$ cat src/rtl/cfgsp_arbiter_pkg.sv
// Shared types and constants for the config-space port arbiter.
package cfgsp_arb_pkg;

  typedef enum logic [1:0] {
    ST_IDLE  = 2'd0,
    ST_GRANT = 2'd1,
    ST_ISSUE = 2'd2,
    ST_RESP  = 2'd3
  } arb_state_e;

  localparam logic [3:0] STRB_READ = 4'b0000;

  localparam int DEF_NUM_REQ     = 4;
  localparam int DEF_DATA_WD     = 32;
  localparam int DEF_ADDR_WD     = 16;
  localparam int DEF_TIMEOUT_CYC = 256;

  // Index width that stays at least one bit wide.
  function automatic int idx_w(input int n);
    return (n > 1) ? $clog2(n) : 1;
  endfunction

endpackage

$ cat src/rtl/cfgsp_arbiter_if.sv
// Bundle between the requesters, the arbiter and the config-space block.
// Handshake: a requester holds req_i and its lanes until it sees its one-cycle gnt_o; the
// arbiter then drives cs_valid_o until cs_ack_i and returns a one-cycle ack_o to the owner.
interface cfgsp_arbiter_if #(
  parameter int NUM_REQ = 4,
  parameter int DATA_WD = 32,
  parameter int ADDR_WD = 16
);
  import cfgsp_arb_pkg::*;

  localparam int PTR_W = idx_w(NUM_REQ);

  logic [NUM_REQ-1:0]         req_i;
  logic [NUM_REQ*ADDR_WD-1:0] req_addr_i;
  logic [NUM_REQ*DATA_WD-1:0] req_data_i;
  logic [NUM_REQ*4-1:0]       req_strb_i;
  logic [NUM_REQ-1:0]         gnt_o;
  logic [NUM_REQ-1:0]         ack_o;
  logic [DATA_WD-1:0]         rdata_o;
  logic                       err_o;
  logic                       cs_valid_o;
  logic [ADDR_WD-1:0]         cs_addr_o;
  logic [DATA_WD-1:0]         cs_wdata_o;
  logic [3:0]                 cs_strb_o;
  logic                       cs_read_o;
  logic                       cs_ack_i;
  logic [DATA_WD-1:0]         cs_rdata_i;
  logic                       busy_o;
  arb_state_e                 dbg_state;
  logic [PTR_W-1:0]           dbg_rr_ptr;

  modport slave (
    input  req_i, req_addr_i, req_data_i, req_strb_i, cs_ack_i, cs_rdata_i,
    output gnt_o, ack_o, rdata_o, err_o, cs_valid_o, cs_addr_o, cs_wdata_o,
           cs_strb_o, cs_read_o, busy_o, dbg_state, dbg_rr_ptr
  );

  modport master (
    output req_i, req_addr_i, req_data_i, req_strb_i, cs_ack_i, cs_rdata_i,
    input  gnt_o, ack_o, rdata_o, err_o, cs_valid_o, cs_addr_o, cs_wdata_o,
           cs_strb_o, cs_read_o, busy_o, dbg_state, dbg_rr_ptr
  );

endinterface

$ cat src/rtl/cfgsp_arbiter_rr_picker.sv
// Rotate-priority encoder: first set request at or above ptr, wrapping at NUM_REQ.
module rr_picker
  import cfgsp_arb_pkg::*;
#(
  parameter int NUM_REQ = DEF_NUM_REQ,
  localparam int PTR_W  = idx_w(NUM_REQ)
) (
  input  logic [NUM_REQ-1:0] req,
  input  logic [PTR_W-1:0]   ptr,
  output logic               valid,
  output logic [PTR_W-1:0]   idx
);

  int               cand;
  logic [PTR_W-1:0] cand_idx;

  always_comb begin
    valid    = 1'b0;
    idx      = '0;
    cand     = 0;
    cand_idx = '0;
    for (int i = 0; i < NUM_REQ; i++) begin
      cand = int'(ptr) + i;
      if (cand >= NUM_REQ) cand = cand - NUM_REQ;
      cand_idx = PTR_W'(cand);
      if (!valid && req[cand_idx]) begin
        valid = 1'b1;
        idx   = cand_idx;
      end
    end
  end

endmodule

$ cat src/rtl/cfgsp_arbiter.sv
// Round-robin arbiter funnelling NUM_REQ requesters onto the single config-space port,
// one transaction at a time, with a timeout that completes with err_o.
module cfgsp_arbiter
  import cfgsp_arb_pkg::*;
#(
  parameter int NUM_REQ     = DEF_NUM_REQ,
  parameter int DATA_WD     = DEF_DATA_WD,
  parameter int ADDR_WD     = DEF_ADDR_WD,
  parameter int TIMEOUT_CYC = DEF_TIMEOUT_CYC
) (
  input logic            S_CLK,
  input logic            PRESETn_SYNC,
  cfgsp_arbiter_if.slave bus
);

  localparam int PTR_W = idx_w(NUM_REQ);
  localparam int CNT_W = idx_w(TIMEOUT_CYC);
  localparam logic [CNT_W-1:0] CNT_LAST = CNT_W'(TIMEOUT_CYC - 1);
  localparam logic [PTR_W-1:0] PTR_LAST = PTR_W'(NUM_REQ - 1);

  arb_state_e         state_q, state_d;
  logic [PTR_W-1:0]   owner_q, owner_d;
  logic [PTR_W-1:0]   rr_ptr_q, rr_ptr_d;
  logic [CNT_W-1:0]   cnt_q, cnt_d;
  logic [ADDR_WD-1:0] addr_q, addr_d;
  logic [DATA_WD-1:0] wdata_q, wdata_d;
  logic [3:0]         strb_q, strb_d;
  logic [DATA_WD-1:0] rdata_q, rdata_d;
  logic               err_q, err_d;

  logic               pick_valid;
  logic [PTR_W-1:0]   pick_idx;

  // Explicit compare so non-power-of-two NUM_REQ wraps correctly.
  function automatic logic [PTR_W-1:0] ptr_inc(input logic [PTR_W-1:0] p);
    return (p == PTR_LAST) ? '0 : p + PTR_W'(1);
  endfunction

  rr_picker #(.NUM_REQ(NUM_REQ)) u_picker (
    .req   (bus.req_i),
    .ptr   (rr_ptr_q),
    .valid (pick_valid),
    .idx   (pick_idx)
  );

  always_ff @(posedge S_CLK or negedge PRESETn_SYNC) begin
    if (!PRESETn_SYNC) begin
      state_q  <= ST_IDLE;
      owner_q  <= '0;
      rr_ptr_q <= '0;
      cnt_q    <= '0;
      addr_q   <= '0;
      wdata_q  <= '0;
      strb_q   <= '0;
      rdata_q  <= '0;
      err_q    <= 1'b0;
    end else begin
      state_q  <= state_d;
      owner_q  <= owner_d;
      rr_ptr_q <= rr_ptr_d;
      cnt_q    <= cnt_d;
      addr_q   <= addr_d;
      wdata_q  <= wdata_d;
      strb_q   <= strb_d;
      rdata_q  <= rdata_d;
      err_q    <= err_d;
    end
  end

  always_comb begin
    state_d  = state_q;
    owner_d  = owner_q;
    rr_ptr_d = rr_ptr_q;
    cnt_d    = cnt_q;
    addr_d   = addr_q;
    wdata_d  = wdata_q;
    strb_d   = strb_q;
    rdata_d  = rdata_q;
    err_d    = err_q;
    case (state_q)
      ST_IDLE: begin
        if (pick_valid) begin
          owner_d = pick_idx;
          state_d = ST_GRANT;
        end
      end
      ST_GRANT: begin
        // A withdrawn request forfeits its turn without reaching config space.
        if (bus.req_i[owner_q]) begin
          addr_d  = bus.req_addr_i[owner_q*ADDR_WD +: ADDR_WD];
          wdata_d = bus.req_data_i[owner_q*DATA_WD +: DATA_WD];
          strb_d  = bus.req_strb_i[owner_q*4 +: 4];
          cnt_d   = '0;
          state_d = ST_ISSUE;
        end else begin
          rr_ptr_d = ptr_inc(owner_q);
          state_d  = ST_IDLE;
        end
      end
      ST_ISSUE: begin
        if (cnt_q != CNT_LAST) cnt_d = cnt_q + CNT_W'(1);
        if (bus.cs_ack_i) begin
          rdata_d = (strb_q == STRB_READ) ? bus.cs_rdata_i : '0;
          err_d   = 1'b0;
          state_d = ST_RESP;
        end else if (cnt_q == CNT_LAST) begin
          rdata_d = '0;
          err_d   = 1'b1;
          state_d = ST_RESP;
        end
      end
      ST_RESP: begin
        cnt_d    = '0;
        rr_ptr_d = ptr_inc(owner_q);
        state_d  = ST_IDLE;
      end
      default: state_d = ST_IDLE;
    endcase
  end

  // cs_read_o is qualified by valid so that it reads 0 outside a transaction.
  always_comb begin
    bus.gnt_o      = '0;
    bus.ack_o      = '0;
    bus.rdata_o    = '0;
    bus.err_o      = 1'b0;
    bus.cs_valid_o = 1'b0;
    bus.cs_read_o  = 1'b0;
    case (state_q)
      ST_GRANT: bus.gnt_o[owner_q] = 1'b1;
      ST_ISSUE: begin
        bus.cs_valid_o = 1'b1;
        bus.cs_read_o  = (strb_q == STRB_READ);
      end
      ST_RESP: begin
        bus.ack_o[owner_q] = 1'b1;
        bus.rdata_o        = rdata_q;
        bus.err_o          = err_q;
      end
      default: ;
    endcase
  end

  assign bus.cs_addr_o  = addr_q;
  assign bus.cs_wdata_o = wdata_q;
  assign bus.cs_strb_o  = strb_q;
  assign bus.busy_o     = (state_q != ST_IDLE);
  assign bus.dbg_state  = state_q;
  assign bus.dbg_rr_ptr = rr_ptr_q;

endmodule

$ cat src/flat_wrapper.sv
// flat-port wrapper written by rule: the top's interface ports become plain ports
module cfgsp_arbiter_flat import cfgsp_arb_pkg::*;
#(
  parameter int NUM_REQ     = DEF_NUM_REQ,
  parameter int DATA_WD     = DEF_DATA_WD,
  parameter int ADDR_WD     = DEF_ADDR_WD,
  parameter int TIMEOUT_CYC = DEF_TIMEOUT_CYC
)
  (S_CLK, PRESETn_SYNC, bus_req_i, bus_req_addr_i, bus_req_data_i, bus_req_strb_i, bus_cs_ack_i, bus_cs_rdata_i, bus_gnt_o, bus_ack_o, bus_rdata_o, bus_err_o, bus_cs_valid_o, bus_cs_addr_o, bus_cs_wdata_o, bus_cs_strb_o, bus_cs_read_o, bus_busy_o, bus_dbg_state, bus_dbg_rr_ptr);
  cfgsp_arbiter_if #(.NUM_REQ(NUM_REQ), .DATA_WD(DATA_WD), .ADDR_WD(ADDR_WD)) bus_i ();
  input logic S_CLK;
  input logic PRESETn_SYNC;
  input wire logic [$bits(bus_i.req_i)-1:0] bus_req_i;
  input wire logic [$bits(bus_i.req_addr_i)-1:0] bus_req_addr_i;
  input wire logic [$bits(bus_i.req_data_i)-1:0] bus_req_data_i;
  input wire logic [$bits(bus_i.req_strb_i)-1:0] bus_req_strb_i;
  input wire logic [$bits(bus_i.cs_ack_i)-1:0] bus_cs_ack_i;
  input wire logic [$bits(bus_i.cs_rdata_i)-1:0] bus_cs_rdata_i;
  output wire logic [$bits(bus_i.gnt_o)-1:0] bus_gnt_o;
  output wire logic [$bits(bus_i.ack_o)-1:0] bus_ack_o;
  output wire logic [$bits(bus_i.rdata_o)-1:0] bus_rdata_o;
  output wire logic [$bits(bus_i.err_o)-1:0] bus_err_o;
  output wire logic [$bits(bus_i.cs_valid_o)-1:0] bus_cs_valid_o;
  output wire logic [$bits(bus_i.cs_addr_o)-1:0] bus_cs_addr_o;
  output wire logic [$bits(bus_i.cs_wdata_o)-1:0] bus_cs_wdata_o;
  output wire logic [$bits(bus_i.cs_strb_o)-1:0] bus_cs_strb_o;
  output wire logic [$bits(bus_i.cs_read_o)-1:0] bus_cs_read_o;
  output wire logic [$bits(bus_i.busy_o)-1:0] bus_busy_o;
  output wire logic [$bits(bus_i.dbg_state)-1:0] bus_dbg_state;
  output wire logic [$bits(bus_i.dbg_rr_ptr)-1:0] bus_dbg_rr_ptr;
  assign bus_i.req_i = bus_req_i;
  assign bus_i.req_addr_i = bus_req_addr_i;
  assign bus_i.req_data_i = bus_req_data_i;
  assign bus_i.req_strb_i = bus_req_strb_i;
  assign bus_i.cs_ack_i = bus_cs_ack_i;
  assign bus_i.cs_rdata_i = bus_cs_rdata_i;
  assign bus_gnt_o = bus_i.gnt_o;
  assign bus_ack_o = bus_i.ack_o;
  assign bus_rdata_o = bus_i.rdata_o;
  assign bus_err_o = bus_i.err_o;
  assign bus_cs_valid_o = bus_i.cs_valid_o;
  assign bus_cs_addr_o = bus_i.cs_addr_o;
  assign bus_cs_wdata_o = bus_i.cs_wdata_o;
  assign bus_cs_strb_o = bus_i.cs_strb_o;
  assign bus_cs_read_o = bus_i.cs_read_o;
  assign bus_busy_o = bus_i.busy_o;
  assign bus_dbg_state = bus_i.dbg_state;
  assign bus_dbg_rr_ptr = bus_i.dbg_rr_ptr;
  cfgsp_arbiter #(.NUM_REQ(NUM_REQ), .DATA_WD(DATA_WD), .ADDR_WD(ADDR_WD), .TIMEOUT_CYC(TIMEOUT_CYC)) u_core (.S_CLK(S_CLK), .PRESETn_SYNC(PRESETn_SYNC), .bus(bus_i));
endmodule
$ cat config.mk
export PLATFORM = asap7
export DESIGN_NAME = cfgsp_arbiter_flat
export DESIGN_NICKNAME = d
export VERILOG_FILES = /design/src/rtl/cfgsp_arbiter_pkg.sv /design/src/rtl/cfgsp_arbiter_if.sv /design/src/rtl/cfgsp_arbiter_rr_picker.sv /design/src/rtl/cfgsp_arbiter.sv /design/src/flat_wrapper.sv
export SDC_FILE = /design/constraint.sdc
export NUM_CORES = 1
export LEC_CHECK = 0
export BUFFER_PORTS_ARGS = -buffer_cell BUFx2_ASAP7_75t_R
export CORE_ASPECT_RATIO = 0.7
export CORE_MARGIN = 1.2
export CORE_UTILIZATION = 45
export CORNER = TC
export CTS_BUF_LIST = BUFx4_ASAP7_75t_R BUFx8_ASAP7_75t_R
export CTS_CLUSTER_DIAMETER = 50
export CTS_CLUSTER_SIZE = 14
export DETAILED_ROUTE_END_ITERATION = 7
export PLACE_DENSITY_LB_ADDON = 0.3
export SETUP_SLACK_MARGIN = 15.0
export SYNTH_ARGS = -nofsm -noshare
export SYNTH_HDL_FRONTEND = slang
export SYNTH_SLANG_ARGS = --single-unit
export TNS_END_PERCENT = 1
$ cat constraint.sdc
# times in ps, capacitances in fF
create_clock -name S_CLK -period 445 [get_ports S_CLK]
set_clock_uncertainty 15 [all_clocks]
set_input_delay 66.75 -clock S_CLK [delete_from_list [all_inputs] [get_ports S_CLK]]
set_output_delay 66.75 -clock S_CLK [all_outputs]
set_load 0.5 [all_outputs]
==> impl_metrics.csv, run 1 <==
group,metric,value,unit
detailed_routing,dr.pass1.iters,4,
cts,clk_latency,70,ps
floorplanning,core,223,sq um
cts,root_buffer,"BUFx4",
synthesis,synthFlopType,"DFFASRHQNx1",
worst_setup_path,cpLargestDelayFamily,"flip-flops",
place,dp.cells,1299,
cells_and_area,antenna_cells,0,
worst_setup_path,slowest_stage,"DFFASRHQNx1",
cts,clkSlewWorstSetupHoldPaths,33,ps
power_and_ir_drop,p_sw,0.681,mW
cells_and_area,area_growth,30.2,%
worst_setup_path,path_cells,"BUFx3, AND3x1, BUFx2",
floorplanning,pin_count,347,
worst_setup_path,worstSetupPathType,"register to output pin",
synthesis,yosysUniqueCellTypes,33,
cells_and_area,final_net_count,1474,
synthesis,ys_warn_count,1,
cells_and_area,finalInstanceArea,134,sq um
synthesis,syn_avg_cell_area,0.127,sq um
power_and_ir_drop,clock_power_share,0.100,
worst_setup_path,setup.worst_path.end_class,"output pin",
synthesis,synth_seq_area_share,0.366,
place,io_buffers,346,
worst_setup_path,r2r.worst_path.cells,5,
cts,cts_sinks,99,
synthesis,synth_area_leaders,"DFFASRHQNx1, AOI211x1, OAI21x1",
global_routing,use_m2,0.240,
synthesis,yosys-top-cells-count,"INVx1, DFFASRHQNx1, AO21x1",
sta,fin_setup_tns,0,ps
worst_setup_path,max_stage_delay,95,ps
power_and_ir_drop,combinationalPowerShare,0.632,
power_and_ir_drop,power_density,11600,nW/um^2
detailed_routing,drc,0,
cts,cts_buffers,9,
floorplanning,fp.dieH,15.0,um
worst_hold_path,hold_path.class,"primary input to asynchronous set/reset pin",
place,place.gp.congestion,0.579,
worst_setup_path,worstPathRequired,363,ps
worst_setup_path,path_buf_inv,2,
power_and_ir_drop,vdd_drop_max,5.57,mV
power_and_ir_drop,p_int,0.871,mW
global_routing,grt_first_pass_wirelength,4.28,mm
global_routing,m3_usage,0.190,
floorplanning,dieArea,308,sq um
floorplanning,initial_core_util,0.460,
synthesis,ys_ff_latch,99,
cts,cts_tree,"built",
floorplanning,rows,46,
global_routing,grt_overflow,0,
cells_and_area,final_layout_size_suffix_gt1_frac,0.470,
detailed_routing,num_vias,8967,
run_status,status,"completed",
worst_setup_path,start_kind,"register",
worst_setup_path,r2r-end,"u_core.bus.cs_wdata_o[8]",
worst_setup_path,critPathArrivalTime,303,ps
sta,layout_min_cycle_time,385,ps
sta,worst_pin_slew,242,ps
job,drv_cap,0,
sta,relSlewSlack,0.244,
worst_setup_path,rrSetupSlack,73,ps
global_routing,grt_max_degree,88,
synthesis,yosys.cell_count.top_type,"INVx1",
detailed_routing,first_iter_violations,166,
place,placed_area,131,sq um
cells_and_area,final_cells,1324,
synthesis,synth_area,103,sq um
place,dpl.hpwl,2.22,mm
worst_setup_path,worstReg2RegStart,"u_core.owner_q[0]",
global_routing,grt.m4_usage,0.0474,
synthesis,yosysTopAreaCell,"DFFASRHQNx1",
cts,post_cts_resized,0,
detailed_routing,drt_wl_total,2.84,mm
worst_setup_path,crit_fanout,52,
synthesis,synth_top_area_frac,0.366,
detailed_routing,viasPerCell,6.77,
global_routing,grt_pass1_vias,8206,
detailed_routing,wl_per_cell,2.15,um
sta,whs,3.54,ps
synthesis,async_flop_share,1.00,
global_routing,track_usage,0.109,
synthesis,syn_inst,808,
floorplanning,die_x,20.5,um
cts,h-tree-depth,3,
sta,period_share,0.865,
power_and_ir_drop,p_seq_frac,0.269,
sta,hold_viol_final,0,
detailed_routing,antenna_left,0,
power_and_ir_drop,p_sw_frac,0.439,
sta,setup_viol,0,
global_routing,busiest_layer,"M2",
sta,rsz0062_at_grt,"no",
cts,cts_buffer_depth,2,
power_and_ir_drop,p_leak,97.6,nW
sta,fmax,2.60,GHz
cells_and_area,fillCellCount,1310,
sta,slew_violations,0,
## cells in the final DEF, fill, tap and decap left out, drive strengths merged
cell / synthesis / routed
INV: 154 / 159
OR3: 7 / 7
AND2: 34 / 34
OA31: 1 / 1
NOR2: 8 / 8
TIEHI: 1 / 99
AO22: 1 / 1
OR2: 55 / 55
DFFASRHQN: 99 / 99
AND3: 40 / 40
OA211: 56 / 56
AO32: 1 / 1
BUF: 62 / 381
NAND3: 3 / 3
NAND2: 60 / 60
AOI22: 4 / 4
AOI211: 52 / 52
CKINVDC: 0 / 2
AOI21: 3 / 3
OR4: 5 / 5
OAI21: 57 / 57
OA22: 1 / 1
AND5: 2 / 2
AO21: 91 / 91
OA21: 10 / 10
XNOR2: 1 / 1
## power by group through the flow
| stage | clock, mW | sequential (mW) | combinational [mW] |
|---|---|---|---|
| after detailed placement | 0 | 0.435 | 0.960 |
| after CTS | 0.157 | 0.423 | 0.969 |
| after global routing | 0.165 | 0.422 | 1.03 |
| after floorplan | 0 | 0.416 | 0.810 |
| final | 0.155 | 0.417 | 0.980 |
| after global placement | 0 | 0.434 | 0.954 |
## logic make-up (layout without fill, tap and decap cells)
| family | Yosys count | in the layout | synth area share |
|---|---|---|---|
| xor gates and xnor gates | 1 | 1 | 0.00156 |
| and+or+nand+nor | 214 | 214 | 0.186 |
| DFF | 99 | 99 | 0.366 |
| AOI/OAI and AO/OA | 277 | 277 | 0.323 |
| other | 1 | 99 | 0.000426 |
| buffers and inverters | 216 | 542 | 0.123 |
## per-stage QoR
| stage | setup slack, ps | power [mW] | utilization |
|---|---|---|---|
| floorplan | 141 | 1.23 | - |
| global placement | 88.5 | 1.39 | 0.586 |
| detailed placement | 84.4 | 1.40 | 0.586 |
| CTS | 21.3 | 1.55 | 0.596 |
| global route | 44.9 | 1.62 | 0.598 |
| finish | 60.1 | 1.55 | 0.598 |
## layout make-up
cell class,instances,area [sq um],share of cell area
tie cells,99,4.33,0.0324
clock inverters,7,1.20,0.00895
flip-flops and latches,99,37.5,0.281
multi-input cells,492,52.5,0.393
clock buffers,9,0.919,0.00687
repair buffers,372,27.7,0.207
inverters,154,6.82,0.0511
well taps,92,2.68,0.0201
## per-layer routing
metal  part of all wire  up-vias  wire [um]
M7                    0        -          0
M6                    0        0          0
M5                 0.10        0        293
M4                 0.14      242        408
M3                 0.42      675       1190
M2                 0.34     4641        953
M1                    -     3409          -
## registers in the layout, indices dropped and copies added (netlist names)
| name | cells |
|---|---|
| u_core.bus.dbg_rr_ptr | 2 |
| u_core.owner_q | 2 |
| u_core.bus.dbg_state | 2 |
| u_core.err_q | 1 |
| u_core.bus.cs_strb_o | 4 |
| u_core.bus.cs_wdata_o | 32 |
| u_core.bus.cs_addr_o | 16 |
| u_core.cnt_q | 8 |
| u_core.rdata_q | 32 |
## worst max-delay path by stage
stage / startpoint / end / slack (ps) / cells after the start
floorplan: u_core.cnt_q[0] / u_core.rdata_q[0] / 141 / 6
global placement: u_core.bus.dbg_state[1] / bus_cs_read_o / 88 / 5
detailed placement: u_core.owner_q[0] / u_core.bus.dbg_rr_ptr[0] / 84 / 6
CTS: u_core.bus.dbg_state[0] / bus_cs_read_o / 21 / 4
global route: u_core.owner_q[0] / bus_ack_o[2] / 45 / 3
finish: u_core.owner_q[0] / bus_ack_o[2] / 60 / 3
## timing repair
item | 4_1_cts | 5_1_grt
hold endpoints to repair | 2 | 4
setup endpoints to repair | 1 | 1
hold buffers | 1 | 4
setup buffers | 1 | 3
Note: power is estimated with default switching activity, not from simulation.
==> run 2: changes to the inputs <==
--- a/config.mk
+++ b/config.mk
@@ -6,12 +6,14 @@
 export NUM_CORES = 1
 export LEC_CHECK = 0
 export BUFFER_PORTS_ARGS = -buffer_cell BUFx2_ASAP7_75t_R
+export CELL_PAD_IN_SITES_DETAIL_PLACEMENT = 1
+export CELL_PAD_IN_SITES_GLOBAL_PLACEMENT = 2
 export CORE_ASPECT_RATIO = 0.7
-export CORE_MARGIN = 1.2
-export CORE_UTILIZATION = 45
+export CORE_MARGIN = 3
+export CORE_UTILIZATION = 33
 export CORNER = TC
 export CTS_BUF_LIST = BUFx4_ASAP7_75t_R BUFx8_ASAP7_75t_R
-export CTS_CLUSTER_DIAMETER = 50
+export CTS_CLUSTER_DIAMETER = 25
 export CTS_CLUSTER_SIZE = 14
 export DETAILED_ROUTE_END_ITERATION = 7
 export PLACE_DENSITY_LB_ADDON = 0.3
==> impl_metrics.csv, run 2 (synthesized netlist as in run 1, its figures left out) <==
group,metric,value,unit
detailed_routing,dr.pass1.iters,4,
cells_and_area,final_layout_size_suffix_gt1_frac,0.470,
power_and_ir_drop,power_density,11700,nW/um^2
worst_setup_path,path_cells,"BUFx6f, OR2x2, OAI21x1, AOI211x1, AO21x2",
worst_setup_path,setup.worst_path.end_class,"register",
global_routing,grt_max_degree,112,
sta,whs,8.46,ps
detailed_routing,viasPerCell,6.75,
floorplanning,rows,53,
worst_setup_path,slowest_stage,"DFFASRHQNx1",
cts,clkSlewWorstSetupHoldPaths,30,ps
floorplanning,pin_count,347,
cts,root_buffer,"BUFx4",
cells_and_area,finalInstanceArea,134,sq um
global_routing,grt_first_pass_wirelength,5.39,mm
worst_setup_path,crit_fanout,111,
worst_setup_path,start_kind,"register",
floorplanning,fp.dieH,20.8,um
sta,fmax,2.42,GHz
cells_and_area,final_cell_mix,"BUFx2, INVx1, DFFASRHQNx1, TIEHIx1, AO21x1",
floorplanning,die_x,27.1,um
sta,setup_viol,0,
cts,clk_latency,70,ps
sta,worst_pin_slew,366,ps
run_status,violations,"max-slew violations",
power_and_ir_drop,vdd_drop_max,5.77,mV
global_routing,grt_pass1_vias,8509,
sta,slew_violations,58,
job,drv_cap,0,
detailed_routing,antenna_left,0,
place,placed_area,131,sq um
cts,cts_buffers,9,
worst_hold_path,hold_path.class,"primary input to asynchronous set/reset pin",
detailed_routing,drt_wl_total,3.83,mm
sta,layout_min_cycle_time,412,ps
place,dpl.hpwl,3.12,mm
detailed_routing,drc,0,
cts,post_cts_resized,0,
global_routing,track_usage,0.0798,
cts,h-tree-depth,3,
detailed_routing,num_vias,9019,
sta,rsz0062_at_grt,"no",
power_and_ir_drop,finalPower,1.56,mW
global_routing,grt_overflow,0,
floorplanning,core,301,sq um
sta,relSlewSlack,-0.144,
cells_and_area,layout_commonest_cell,"BUFx2",
detailed_routing,first_iter_violations,192,
cts,cts_sinks,99,
floorplanning,dieArea,562,sq um
worst_setup_path,worstPathRequired,484,ps
place,io_buffers,346,
worst_setup_path,critPathArrivalTime,451,ps
cts,cts_buffer_depth,2,
cells_and_area,fillCellCount,2180,
worst_setup_path,max_stage_delay,99,ps
run_status,status,"finished, violations left",
floorplanning,initial_core_util,0.342,
cts,cts_tree,"built",
place,place.gp.congestion,0.546,
cells_and_area,area_growth,30.1,%
sta,hold_viol_final,0,
sta,period_share,0.927,
worst_setup_path,worstSetupPathType,"register to register",
cells_and_area,utilization,0.444,
power_and_ir_drop,p_leak,97.3,nW
sta,fin_setup_tns,0,ps
cells_and_area,final_net_count,1474,
cells_and_area,antenna_cells,0,
detailed_routing,wl_per_cell,2.86,um
==> run 2: where the power goes <==
part           leakage [nW]  switching (mW)  internal, mW
registers              15.9          0.0419         0.376
logic                  79.5           0.548         0.450
clock network          1.88          0.0922        0.0553
total                  97.3           0.682         0.882
==> run 2: worst max-delay path: cells and delay by family, from the launching register on <==
family / cells / cell delay, ps
buffers and inverters: 1 / 46
DFF: 1 / 99
and+or+nand+nor: 1 / 68
AOI/OAI and AO/OA: 3 / 55
==> run 2: area by class of cell <==
cell class | count | area, sq um | area share
Multi-Input combinational cell | 492 | 52.5 | 0.393
Timing Repair Buffer | 372 | 27.7 | 0.207
Tie cell | 99 | 4.33 | 0.0324
Tap cell | 106 | 3.09 | 0.0231
Clock buffer | 11 | 1.27 | 0.00950
Inverter | 154 | 6.82 | 0.0511
Clock inverter | 4 | 0.306 | 0.00229
Sequential cell | 99 | 37.5 | 0.281
==> run 2: timing repair <==
action	CTS	global route
endpoints found under the hold margin	10	7
endpoints found under the setup margin	1	1
setup buffers	1	2
hold buffers	1	7
==> run 2: path summary, 6_finish.rpt <==
kind                                     from                        end  slack [ps]  cells past startpoint
max reg2reg                 u_core.owner_q[0]  u_core.bus.cs_wdata_o[10]          33                      5
min                              PRESETn_SYNC   u_core.bus.cs_wdata_o[7]           8                      2
max                         u_core.owner_q[0]  u_core.bus.cs_wdata_o[10]          33                      5
min reg2reg                   u_core.cnt_q[4]            u_core.cnt_q[4]          48                      1
max in group asynchronous        PRESETn_SYNC         u_core.rdata_q[27]         281                      3
min in group S_CLK         bus_cs_rdata_i[17]         u_core.rdata_q[17]           8                      3
==> run 2: metrics by stage <==
| stage | cells | setup slack (ps) |
|---|---|---|
| finish | 1337 | 32.6 |
| global route | 1337 | 18.0 |
| global placement | 1311 | 97.0 |
| CTS | 1328 | 19.7 |
| detailed placement | 1311 | 90.3 |
| floorplan | 906 | 141 |
==> run 2: layer usage <==
metal  vias to the layer above  wire [um]  global-route usage
M1                        3408          -                   -
M2                        4722       1270               0.146
M3                         550       1330               0.117
M4                         339        517              0.0589
M5                           0        709              0.0838
M6                           0          0                   0
M7                           -          0                   0
==> run 3: changes to the inputs <==
--- a/config.mk
+++ b/config.mk
@@ -7,10 +7,10 @@
 export LEC_CHECK = 0
 export BUFFER_PORTS_ARGS = -buffer_cell BUFx2_ASAP7_75t_R
 export CELL_PAD_IN_SITES_DETAIL_PLACEMENT = 1
-export CELL_PAD_IN_SITES_GLOBAL_PLACEMENT = 2
+export CELL_PAD_IN_SITES_GLOBAL_PLACEMENT = 1
 export CORE_ASPECT_RATIO = 0.7
 export CORE_MARGIN = 3
-export CORE_UTILIZATION = 33
+export CORE_UTILIZATION = 41
 export CORNER = TC
 export CTS_BUF_LIST = BUFx4_ASAP7_75t_R BUFx8_ASAP7_75t_R
 export CTS_CLUSTER_DIAMETER = 25
@@ -18,7 +18,10 @@
 export DETAILED_ROUTE_END_ITERATION = 7
 export PLACE_DENSITY_LB_ADDON = 0.3
 export SETUP_SLACK_MARGIN = 15.0
+export SKIP_LAST_GASP = 1
 export SYNTH_ARGS = -nofsm -noshare
 export SYNTH_HDL_FRONTEND = slang
+export SYNTH_HIERARCHICAL = 1
+export SYNTH_MINIMUM_KEEP_SIZE = 0
 export SYNTH_SLANG_ARGS = --single-unit
 export TNS_END_PERCENT = 1
==> impl_metrics.csv, run 3 <==
group,metric,value,unit
sta,rsz0062_at_grt,"no",
detailed_routing,drt_wl_total,3.98,mm
cells_and_area,final_layout_size_suffix_gt1_frac,0.422,
floorplanning,rows,48,
synthesis,ys_ff_latch,99,
synthesis,async_flop_share,1.00,
worst_setup_path,worstReg2RegStart,"u_core/owner_q[0]",
detailed_routing,viasPerCell,7.14,
detailed_routing,first_iter_violations,251,
global_routing,track_usage,0.0939,
floorplanning,fp.dieH,19.5,um
sta,fmax,2.47,GHz
sta,setup_ws,40.4,ps
worst_setup_path,setup.worst_path.end_class,"output pin",
sta,hold_viol_final,0,
synthesis,synth_seq_area_share,0.354,
cts,cts_sinks,99,
sta,whs,9.33,ps
synthesis,yosysTopAreaCell,"DFFASRHQNx1",
place,dpl.hpwl,3.12,mm
global_routing,grt_pass1_vias,9327,
cells_and_area,fillCellCount,2015,
power_and_ir_drop,p_leak,96.2,nW
cts,cts_buffers,9,
synthesis,yosys.cell_count.top_type,"INVx1",
global_routing,grt_first_pass_wirelength,5.69,mm
synthesis,yosys-top-cells-count,"INVx1, OA211x2, NAND2x1",
synthesis,syn_inst,888,
detailed_routing,drc,0,
sta,layout_min_cycle_time,405,ps
synthesis,synth_area_leaders,"DFFASRHQNx1, OA211x2, NAND2x1",
cts,h-tree-depth,3,
cells_and_area,final_cell_mix,"BUFx2, INVx1, OA211x2",
global_routing,grt_overflow,0,
worst_hold_path,hold_end,"u_core/rdata_q[28]",
detailed_routing,wl_per_cell,2.87,um
worst_setup_path,worstPathRequired,363,ps
sta,worst_pin_slew,215,ps
synthesis,synth_top_area_frac,0.354,
cts,cts_buffer_depth,2,
place,io_buffers,346,
sta,slew_violations,0,
power_and_ir_drop,vdd_drop_max,4.55,mV
floorplanning,die_x,25.2,um
job,drv_cap,0,
sta,period_share,0.909,
worst_setup_path,crit_fanout,57,
cts,cts_tree,"built",
worst_hold_path,min_from,"bus_cs_rdata_i[28]",
sta,setup_viol,0,
detailed_routing,dr.pass1.iters,4,
worst_setup_path,start_kind,"register",
sta,relSlewSlack,0.328,
cells_and_area,layout_commonest_cell,"BUFx2",
synthesis,yosysUniqueCellTypes,30,
synthesis,syn_avg_cell_area,0.119,sq um
floorplanning,dieArea,491,sq um
place,placed_area,132,sq um
power_and_ir_drop,power_density,12600,nW/um^2
sta,fin_setup_tns,0,ps
global_routing,grt_max_degree,123,
cts,clk_latency,70,ps
synthesis,ys_warn_count,34,
place,place.gp.congestion,0.561,
place,pre_cts_slack,86.2,ps
detailed_routing,num_vias,9878,
cells_and_area,antenna_cells,0,
synthesis,synthFlopType,"DFFASRHQNx1",
cts,root_buffer,"BUFx4",
cells_and_area,utilization,0.541,
worst_setup_path,rrSetupSlack,83,ps
floorplanning,core,248,sq um
worst_setup_path,r2r.worst_path.cells,6,
cells_and_area,area_growth,26.8,%
run_status,status,"completed",
worst_setup_path,r2r-end,"u_core/bus.cs_addr_o[9]",
floorplanning,pin_count,347,
worst_setup_path,critPathArrivalTime,323,ps
detailed_routing,antenna_left,0,
worst_setup_path,worstSetupPathType,"register to output pin",
cells_and_area,finalInstanceArea,134,sq um
synthesis,synth_area,106,sq um
floorplanning,initial_core_util,0.427,
cts,clkSlewWorstSetupHoldPaths,32,ps
cells_and_area,final_net_count,1530,
worst_hold_path,hold_path.class,"primary input to register",
worst_hold_path,holdPathStages,3,
[run 3: cell types whose count changed after synthesis, sizes merged, moves of 33 or more]
cell and delta:
AO21 -50, AOI211 -52, OA211 +53, NAND2 +50
INV +54, AND4 +33, OR2 -53, OR5 +54
[run 3: area by class of cell]
type                       instances  area (sq um)  area share
multi-input combinational        499          51.6       0.384
clock inverter                     4         0.306     0.00228
inverter                         208          9.14      0.0680
timing repair buffer             367          27.4       0.204
clock buffer                      12          1.30     0.00965
tap                               96          2.80      0.0208
tie                               99          4.33      0.0322
sequential                        99          37.5       0.279
[run 3: critical path, stage by stage (launching register included)]
cell and delay (ps):
DFFASRHQNx1 72, BUFx3 43, INVx2 14, BUFx4 59, AND3x1 41, BUFx2 20
[run 3: worst max-delay path by stage]
| stage | slack (ps) | cells after the start | startpoint | endpoint |
|---|---|---|---|---|
| final | 40 | 5 | u_core/owner_q[0] | bus_gnt_o[1] |
| after CTS | 21 | 4 | u_core/owner_q[1] | bus_gnt_o[3] |
| after floorplan | 162 | 6 | u_core/owner_q[0] | u_core/bus.cs_strb_o[3] |
| after global placement | 90 | 4 | u_core/owner_q[1] | u_core/cnt_q[4] |
| after detailed placement | 86 | 4 | u_core/owner_q[1] | u_core/cnt_q[0] |
| after global routing | 18 | 5 | u_core/owner_q[0] | bus_gnt_o[3] |
[run 3: cell families (layout without fill, tap and decap cells)]
| group | count (synthesis) | in the layout | synth area share |
|---|---|---|---|
| flops | 99 | 99 | 0.354 |
| compound gates | 224 | 224 | 0.237 |
| other cells | 1 | 99 | 0.000413 |
| simple gates | 274 | 274 | 0.248 |
| buf+inv | 289 | 591 | 0.159 |
| xor+xnor | 1 | 1 | 0.00151 |
[run 3: repair_timing]
action                     4_1_cts  5_1_grt
resized for setup                1        2
hold endpoints to repair        13        0
setup endpoints to repair        3        5
setup buffers                    0        1
hold buffers                     2        0
[run 3: through the flow]
| stage | std cells | power, mW |
|---|---|---|
| floorplan | 986 | 1.37 |
| global placement | 1365 | 1.54 |
| detailed placement | 1365 | 1.55 |
| CTS | 1383 | 1.70 |
| global route | 1384 | 1.77 |
| finish | 1384 | 1.69 |
[run 3: layer usage]
layer | wire (um) | GRT usage
M2 | 1260 | 0.171
M3 | 1560 | 0.154
M4 | 562 | 0.0630
M5 | 586 | 0.0832
M6 | 0 | 0
M7 | 0 | 0
[run 3: report_power, final]
part | total (mW) | leakage (nW) | internal [mW] | switching [mW]
Combinational | 1.05 | 78.4 | 0.477 | 0.571
Sequential | 0.495 | 15.9 | 0.415 | 0.0797
Clock | 0.150 | 1.88 | 0.0557 | 0.0946
Total | 1.69 | 96.2 | 0.948 | 0.745
